**src/rtl/uart_tx_pkt_unpacker.sv**
```systemverilog
// Pops one packet from a UART's data FIFO and streams its payload bytes,
// least-significant first, to the UART TX core over a valid/ready handshake.
module uart_tx_pkt_unpacker #(
    parameter int ASYNC_FIFO_WIDTH = 51,
    parameter int VALUE_WIDTH      = 48,
    parameter int UART_DATA_WIDTH  = 8
) (
    input  logic                        clk,
    input  logic                        rst_n,
    input  logic                        tx_en,
    input  logic                        fifo_empty,
    output logic                        fifo_rd_en,
    input  logic [ASYNC_FIFO_WIDTH-1:0] fifo_dout,
    output logic [UART_DATA_WIDTH-1:0]  tx_data,
    output logic                        tx_valid,
    input  logic                        tx_ready,
    output logic                        busy,
    output logic                        pkt_done
);

    typedef enum logic [1:0] {
        IDLE,
        POP,
        LOAD,
        SEND
    } state_t;

    state_t                   state_reg;
    logic [VALUE_WIDTH-1:0]   shreg_reg;
    logic [2:0]               count_reg;

    logic [2:0]               sel;
    logic [2:0]               byte_count;
    logic [VALUE_WIDTH-1:0]   shreg_next;

    assign sel        = fifo_dout[VALUE_WIDTH +: 3];
    assign shreg_next = shreg_reg >> UART_DATA_WIDTH;

    // sel 0 is a single-byte parallel-mode packet; 6 and 7 both mean a full frame.
    always_comb begin
        byte_count = sel;
        case (sel)
            3'd0:       byte_count = 3'd1;
            3'd6, 3'd7: byte_count = 3'd6;
            default:    byte_count = sel;
        endcase
    end

    always_ff @(posedge clk or negedge rst_n) begin
        if (!rst_n) begin
            state_reg  <= IDLE;
            shreg_reg  <= '0;
            count_reg  <= '0;
            fifo_rd_en <= 1'b0;
            tx_data    <= '0;
            tx_valid   <= 1'b0;
            busy       <= 1'b0;
            pkt_done   <= 1'b0;
        end else begin
            fifo_rd_en <= 1'b0;
            pkt_done   <= 1'b0;
            case (state_reg)
                IDLE: begin
                    if (tx_en && !fifo_empty) begin
                        state_reg  <= POP;
                        fifo_rd_en <= 1'b1;
                        busy       <= 1'b1;
                    end
                end
                POP: begin
                    state_reg <= LOAD;
                end
                LOAD: begin
                    shreg_reg <= fifo_dout[VALUE_WIDTH-1:0];
                    count_reg <= byte_count;
                    tx_data   <= fifo_dout[UART_DATA_WIDTH-1:0];
                    tx_valid  <= 1'b1;
                    state_reg <= SEND;
                end
                SEND: begin
                    // tx_data/tx_valid only move on an accepted byte.
                    if (tx_ready) begin
                        shreg_reg <= shreg_next;
                        count_reg <= count_reg - 3'd1;
                        tx_data   <= shreg_next[UART_DATA_WIDTH-1:0];
                        if (count_reg == 3'd1) begin
                            tx_valid  <= 1'b0;
                            pkt_done  <= 1'b1;
                            busy      <= 1'b0;
                            state_reg <= IDLE;
                        end
                    end
                end
                default: begin
                    state_reg <= IDLE;
                end
            endcase
        end
    end

endmodule
```
**config.mk**
```make
export PLATFORM = ihp-sg13g2
export DESIGN_NAME = uart_tx_pkt_unpacker
export DESIGN_NICKNAME = d
export VERILOG_FILES = /design/src/rtl/uart_tx_pkt_unpacker.sv
export SDC_FILE = /design/constraint.sdc
export NUM_CORES = 1
export LEC_CHECK = 0
export BUFFER_PORTS_ARGS = -buffer_cell sg13g2_buf_4
export CORE_ASPECT_RATIO = 1.75
export CORE_MARGIN = 20
export CORE_UTILIZATION = 49
export DETAILED_ROUTE_END_ITERATION = 8
export GPL_ROUTABILITY_DRIVEN = 0
export GPL_TIMING_DRIVEN = 0
export PLACE_DENSITY_LB_ADDON = 0.15
export SLEW_MARGIN = 0
export SYNTH_ARGS = -nofsm -noshare
export SYNTH_HDL_FRONTEND = slang
export SYNTH_SLANG_ARGS = --single-unit
```
**constraint.sdc**
```tcl
create_clock -name clk -period 0.8 [get_ports clk]
set_input_delay 0 -clock clk [delete_from_list [all_inputs] [get_ports clk]]
set_output_delay 0 -clock clk [all_outputs]
set_load 0.01 [all_outputs]
```
==> impl_results.md, run 1 <==
* Status: complete, but fails checks
* Failing checks: max-fanout violations, negative setup slack
* Max cap viols at 0
* Crit end category: flop
* WHS Endpoint: count_reg[0]$_DFFE_PN0P_
* Hold path start: tx_ready
* CP Class: flop to flop
* First-pass DRT Iterations at 4
* Clock transition at the registers of the reported paths at 0.03 ns
* Startpoint Class: flop
* RSZ-0062 raised after global routing: true
* Pin count of the biggest net entering global routing at 17
* Pre-CTS setup slack at -0.251 ns
* CTS Sinks at 57
* Unique masters post-synth at 20
* Critical Path RT at 0.98 ns
* Syn_nets at roughly 320
* Share of layout cells above drive strength 1 at about 29%
* DPL Wire Length at 9760 um
* Max-fanout violation count at 1
* FF-to-FF End: tx_data[0]$_DFFE_PN0P_
* R2R Setup Slk at -0.14 ns
* Worst-Skew Late Latency at approximately 0.33 ns
* N_diodes at 0
* Syn Area/Cell at 18.1 um^2
* H-tree depth at 4
* WL Metal2 at between 8000 and 9000 um
* Total gr overflow at 0
* Max Clk Rate at 1060 MHz
* Internal power at 9510 uW
* Rel. slew slack at 89.4%
* Buf/Inv on CP at 3
* Full die area at a little under 20000 um^2
* Peak supply drop at about 0.012 V
* Worst hold path depth at 4
* R2R depth at 6
* Clk buf depth at 2
* Post-route ant nets at 0
* Die H at 172 um
* Vias in the first global route at 3022
* Clk network pwr share at 18.8%
* Final setup violation count at between 50 and 60
* Row cnt at 34
* Initial antenna violation count at 0
* Num CTS Buffers at 17
* CP max stage delay at about 0.21 ns
* First-pass GRT wire length at 22800 um
* Starting density of the core at 50.4%
* WL Metal3 at 5440 um
* Max-slew violation count at 0
* Final nets at 509
* Clock Skew at roughly 0.0044 ns
* DR iter-0 viols at roughly 280
* WL final at around 16000 um
* Total global-route track usage at 11.0%
* CP max stage cell: dfrbpq_2
* Area grow syn2layout at 71.8%
* Tap cells at 0
* DR vias at 3231
* Via-to-Cell Ratio at 7.05
* #FFs+latches synth at 57
* CP cell instances: and2_2 -> buf_8 -> buf_8 -> buf_16 -> a22oi_1 -> o21ai_1
* # IOs at 68
* Ys Warns at 1
* Cells after synthesis at 268
* Top FF cell, synth: dfrbpq_1
* # DRC at 0
* Comb power frac at 33.1%
* NetSw at between 3000 and 4000 uW
* Hold Crit Class: input pin to flop
* Slew at the pin closest to its max-slew limit at around 0.26 ns
* Seq pwr share at 48.2%
* CP arrival at 1.12 ns
* Root Buffer: buf_4
* Top cell family by delay on the critical path: buffers and inverters
* FF-to-FF Start: state_reg[1]$_DFFE_PN0P_
* Most used cell, CP: buf_8
* Final Hold Viols at 0
* Layout fillers at 259
* Tmin final at 0.943 ns
* Crit-path max FO at 8
* DIE WIDTH at ~120 um
* Netlist Area Pre-Place at 4850 um^2
* Final period util at 118%
* Routed length on Metal4 at 2250 um
* Net Sw Frac at 26.6%
* Lkg Pwr at 0.197 uW
* PwrDens at between 1500 and 2000 nW/um^2
* PortBufs at 67
* Max FFs per register at 41
* Hold WS at 0.00430 ns
* PnR Total Power at approximately 13000 uW
* Core Box Area at between 9000 and 10000 um^2
* Sequential-to-total area share from yosys stat at 57.7%
* CTS tree: done
* WL per Instance at approximately 36 um
* Post-route setup slack at -0.143 ns
## area by class of cell
| cell class | count | area (um^2) | share of cell area (%) |
|---|---|---|---|
| clock buffer | 17 | 392 | 4.71 |
| multi-input combinational | 173 | 1780 | 21.4 |
| sequential | 57 | 2800 | 33.6 |
| clock inverter | 7 | 38.1 | 0.458 |
| buffer | 32 | 572 | 6.87 |
| timing repair buffer | 166 | 2700 | 32.5 |
| inverter | 6 | 43.5 | 0.523 |
## synthesized netlist by cell type, types with 2 or more instances
cell	n	share of area, %
nand3_1	2	0.37
nor2_1	5	0.75
nand2b_1	5	0.94
a21oi_1	5	0.94
buf_2	12	2.2
dfrbpq_1	57	58
o21ai_1	44	8.2
nor4_1	2	0.45
and2_1	10	1.9
nor2b_1	5	0.94
a21o_1	9	2.4
a22oi_1	81	18
buf_1	20	3.0
inv_1	5	0.56
## placed cells by master, fill, tap and decap left out, drive strengths merged
master	n
o21ai	44
mux2	1
nand3	2
nor4	2
a22oi	81
nand2b	5
a21o	9
and4	1
nor2b	5
a221oi	1
or2	1
and2	10
buf	161
dlygate4sd3	54
nand2	1
dfrbpq	57
nor2	5
inv	13
a21oi	5
## timing repair
| action | CTS | global route |
|---|---|---|
| gates resized for setup | 79 | 13 |
| setup endpoints to repair | 54 | 55 |
| pin swaps | 23 | 41 |
| endpoints found under the hold margin | 54 | 0 |
| hold buffers | 54 | 0 |
| setup buffers | 9 | 4 |
## power by group through the flow
stage | registers [uW] | logic, uW | clock network, uW
finish | 6240 | 4280 | 2430
global route | 6320 | 4540 | 2570
CTS | 6130 | 3790 | 2390
detailed placement | 6170 | 2510 | 0
global placement | 6110 | 2240 | 0
floorplan | 5950 | 1530 | 0
## worst reg2reg max path: stages, from the launching register on
cell and delay, ns:
dfrbpq_2 0.21, and2_2 0.12, buf_8 0.09, buf_8 0.08
buf_16 0.07, a22oi_1 0.07, o21ai_1 0.15
## worst max path at each step
stage	start	cells after the start	endpoint
2_1_floorplan	state_reg[0]$_DFFE_PN0P_	3	shreg_reg[40]$_DFFE_PN0P_
3_3_place_gp	state_reg[0]$_DFFE_PN0P_	3	shreg_reg[42]$_DFFE_PN0P_
3_5_place_dp	state_reg[0]$_DFFE_PN0P_	6	shreg_reg[46]$_DFFE_PN0P_
4_1_cts	state_reg[1]$_DFFE_PN0P_	6	shreg_reg[13]$_DFFE_PN0P_
5_1_grt	state_reg[1]$_DFFE_PN0P_	6	tx_data[0]$_DFFE_PN0P_
6_report	state_reg[1]$_DFFE_PN0P_	6	tx_data[0]$_DFFE_PN0P_
## metal layers
layer | vias to the layer above | GRT usage, % | share of wire, %
Metal5 | - | 0 | 0.061
Metal2 | 1515 | 31.6 | 53
Metal1 | 1450 | - | -
Metal3 | 264 | 13.2 | 33
Metal4 | 2 | 1.40 | 14
## cells by family (layout without fill, tap and decap cells)
group	count (synthesis)	count (layout)	synth area share [%]
DFF	57	57	57.7
muxes	1	1	0.375
AOI/OAI and AO/OA	140	140	30.0
buffers and inverters	38	228	6.03
and+or+nand+nor	32	32	5.96
## through the flow
step | TNS [ns] | utilization, % | cells | cell area [um^2]
6_report | -3.65 | 86.5 | 458 | 8320
4_1_cts | -0.969 | 84.5 | 454 | 8130
5_1_grt | -5.94 | 86.5 | 458 | 8320
3_5_place_dp | -10.05 | 62.9 | 367 | 6050
2_1_floorplan | 0 | - | 268 | 4850
3_3_place_gp | -3.57 | 60.5 | 335 | 5820
Power figures use the tool's default switching activity.
==> run 2, diff against run 1 <==
--- a/config.mk
+++ b/config.mk
@@ -12,7 +12,7 @@
 export DETAILED_ROUTE_END_ITERATION = 8
 export GPL_ROUTABILITY_DRIVEN = 0
 export GPL_TIMING_DRIVEN = 0
-export PLACE_DENSITY_LB_ADDON = 0.15
+export PLACE_DENSITY = 0.86
 export SLEW_MARGIN = 0
 export SYNTH_ARGS = -nofsm -noshare
 export SYNTH_HDL_FRONTEND = slang
==> run 2 against run 1 <==
The run still ends with max-fanout violations, negative setup slack unresolved; hold slack improved by 0.086 ns; worst setup slack got worse by 0.13 ns; non-clock buffer count rose by 1; cell count rose by 0.22%; combinational power rose by 7.0%; first-iteration DRC count rose by 33%; clock skew rose by 0.0034 ns; critical path depth did not move; critical path type unchanged; highest routed layer unchanged.
==> impl_results.md, run 2 (synthesized netlist as in run 1, its figures left out) <==
* CTS Sinks at 57
* Placed cells at 367
* Final nets at roughly 500
* Initial antenna violation count at 0
* DR vias at between 3000 and 4000
* Area grow syn2layout at 73.9%
* Commonest cells after routing, fill and taps aside: a22oi_1, buf_4, dlygate4sd3_1
* CP max stage cell: dfrbpq_2
* Sum of negative setup slack at -7.33 ns
* Critical Path RT at 0.98 ns
* Share of layout cells above drive strength 1 at 30.3%
* CTS tree: done
* Total global-route track usage at 12.1%
* Layout Cells excl Fill at 459
* Lkg Pwr at between 0.15 and 0.2 uW
* Commonest non-fill, non-tap cell in the layout: a22oi_1
* Tap cells at 0
* First-pass GRT wire length at 24700 um
* Post-route setup slack at -0.270 ns
* Startpoint Class: flop
* Final period util at 134%
* CP arrival at 1.25 ns
* Max Clk Rate at 935 MHz
* Clock Skew at 0.00777 ns
* Pre-CTS setup slack at -0.289 ns
* CP Class: flop to flop
* N_diodes at 0
* Total gr overflow at 0
* Pin count of the biggest net entering global routing at 17
* Top cell family by delay on the critical path: compound AO/OA/AOI/OAI gates
* DPL Wire Length at 10100 um
* Starting density of the core at 50.4%
* CP max stage delay at approximately 0.22 ns
* WL final at 19400 um
* Final Hold Viols at 0
* # DRC at 0
* RSZ-0062 raised after global routing: true
* Layout fillers at 232
* Post-route ant nets at 0
* H-tree depth at 4
* Via-to-Cell Ratio at 7.68
* First-pass DRT Iterations at 4
* Final setup violation count at 57
* Full die area at 19800 um^2
* CP cell instances: and2_2 -> buf_8 -> buf_16 -> buf_16 -> a22oi_1 -> o21ai_1
* Clock transition at the registers of the reported paths at 0.03 ns
* Rel. slew slack at 89.3%
* WL per Instance at 42.2 um
* Status: complete, but fails checks
* Slew at the pin closest to its max-slew limit at about 0.27 ns
* Die H at 172 um
* Core Box Area at 9620 um^2
* PwrDens at 1590 nW/um^2
* Root Buffer: buf_4
* Row cnt at 34
* Max-slew violation count at 0
* Vias in the first global route at 3171
* Most used cell, CP: buf_16
* DR iter-0 viols at 374
* PnR Total Power at between 10000 and 15000 uW
* Worst-Skew Late Latency at 0.34 ns
* Crit-path max FO at 8
* # IOs at between 60 and 70
* DIE WIDTH at 115 um
* Crit end category: flop
* Num CTS Buffers at 17
* Failing checks: max-fanout violations, negative setup slack
* Hold Crit Class: input pin to flop
* Clk buf depth at 2
* Tmin final at approximately 1.1 ns
* Peak supply drop at roughly 0.011 V
* PortBufs at 67
* Max FFs per register at 41
* Buf/Inv on CP at 3
* Max-fanout violation count at 1
* Max cap viols at 0
run 2: cell count changes in the layout (fill, tap and decap cells not counted), moves of 2 or more:
cell     previous run  this run
buf_8              26        30
nor2b_2             1         3
buf_1              38        36
nor2b_1             4         2
run 2: final timing paths:
check	startpoint	end	slack, ns	cells past startpoint
worst max-delay path	state_reg[1]$_DFFE_PN0P_	shreg_reg[13]$_DFFE_PN0P_	-0.27	6
worst min-delay path	tx_ready	shreg_reg[47]$_DFFE_PN0P_	0.09	4
worst max register to register	state_reg[1]$_DFFE_PN0P_	shreg_reg[13]$_DFFE_PN0P_	-0.27	6
worst min register to register	busy$_DFFE_PN0P_	busy$_DFFE_PN0P_	0.29	2
max in group asynchronous	rst_n	shreg_reg[28]$_DFFE_PN0P_	0.24	4
min in group asynchronous	rst_n	tx_data[0]$_DFFE_PN0P_	0.18	3
run 2: report_power, final:
group,total [uW],internal [uW],switching (uW)
logic,4580,2480,2100
registers,6290,5530,753
clock network,2500,1530,966
total,13400,9550,3820
run 2: final cells by class:
class | count | area, um^2 | area share [%]
inverters | 6 | 43.5 | 0.517
multi-input cells | 173 | 1810 | 21.5
repair buffers | 167 | 2770 | 32.8
flip-flops and latches | 57 | 2800 | 33.2
plain buffers | 32 | 579 | 6.87
clock inverters | 7 | 38.1 | 0.452
clock buffers | 17 | 392 | 4.65
run 2: per-stage QoR:
step	area, um^2	hold slack (ns)	util, %
2_1_floorplan	4850	0.0804	-
4_1_cts	7950	0.0478	82.6
3_5_place_dp	6050	0.179	62.9
6_report	8430	0.0903	87.6
3_3_place_gp	5820	0.166	60.5
5_1_grt	8430	0.0815	87.6
run 2: worst min-delay path, delay by kind of cell:
kind,cells,cell delay (ns)
AOI/OAI and AO/OA,2,0.20
buffers and inverters,2,0.19
run 2: layer usage:
layer   global-route usage (%)  vias to the layer above  wire length (um)
Metal5                       0                        -               103
Metal4                    3.86                       15              3450
Metal3                    13.5                      366              6550
Metal2                    33.8                     1692              9250
Metal1                       -                     1452                 -
run 2: repair_timing:
action / 4_1_cts / 5_1_grt
gates cloned: 0 / 0
hold buffers: 55 / 0
endpoints found under the setup margin: 57 / 58
setup buffers: 3 / 10
resized for setup: 71 / 31
pin swaps: 13 / 43
hold endpoints to repair: 55 / 0
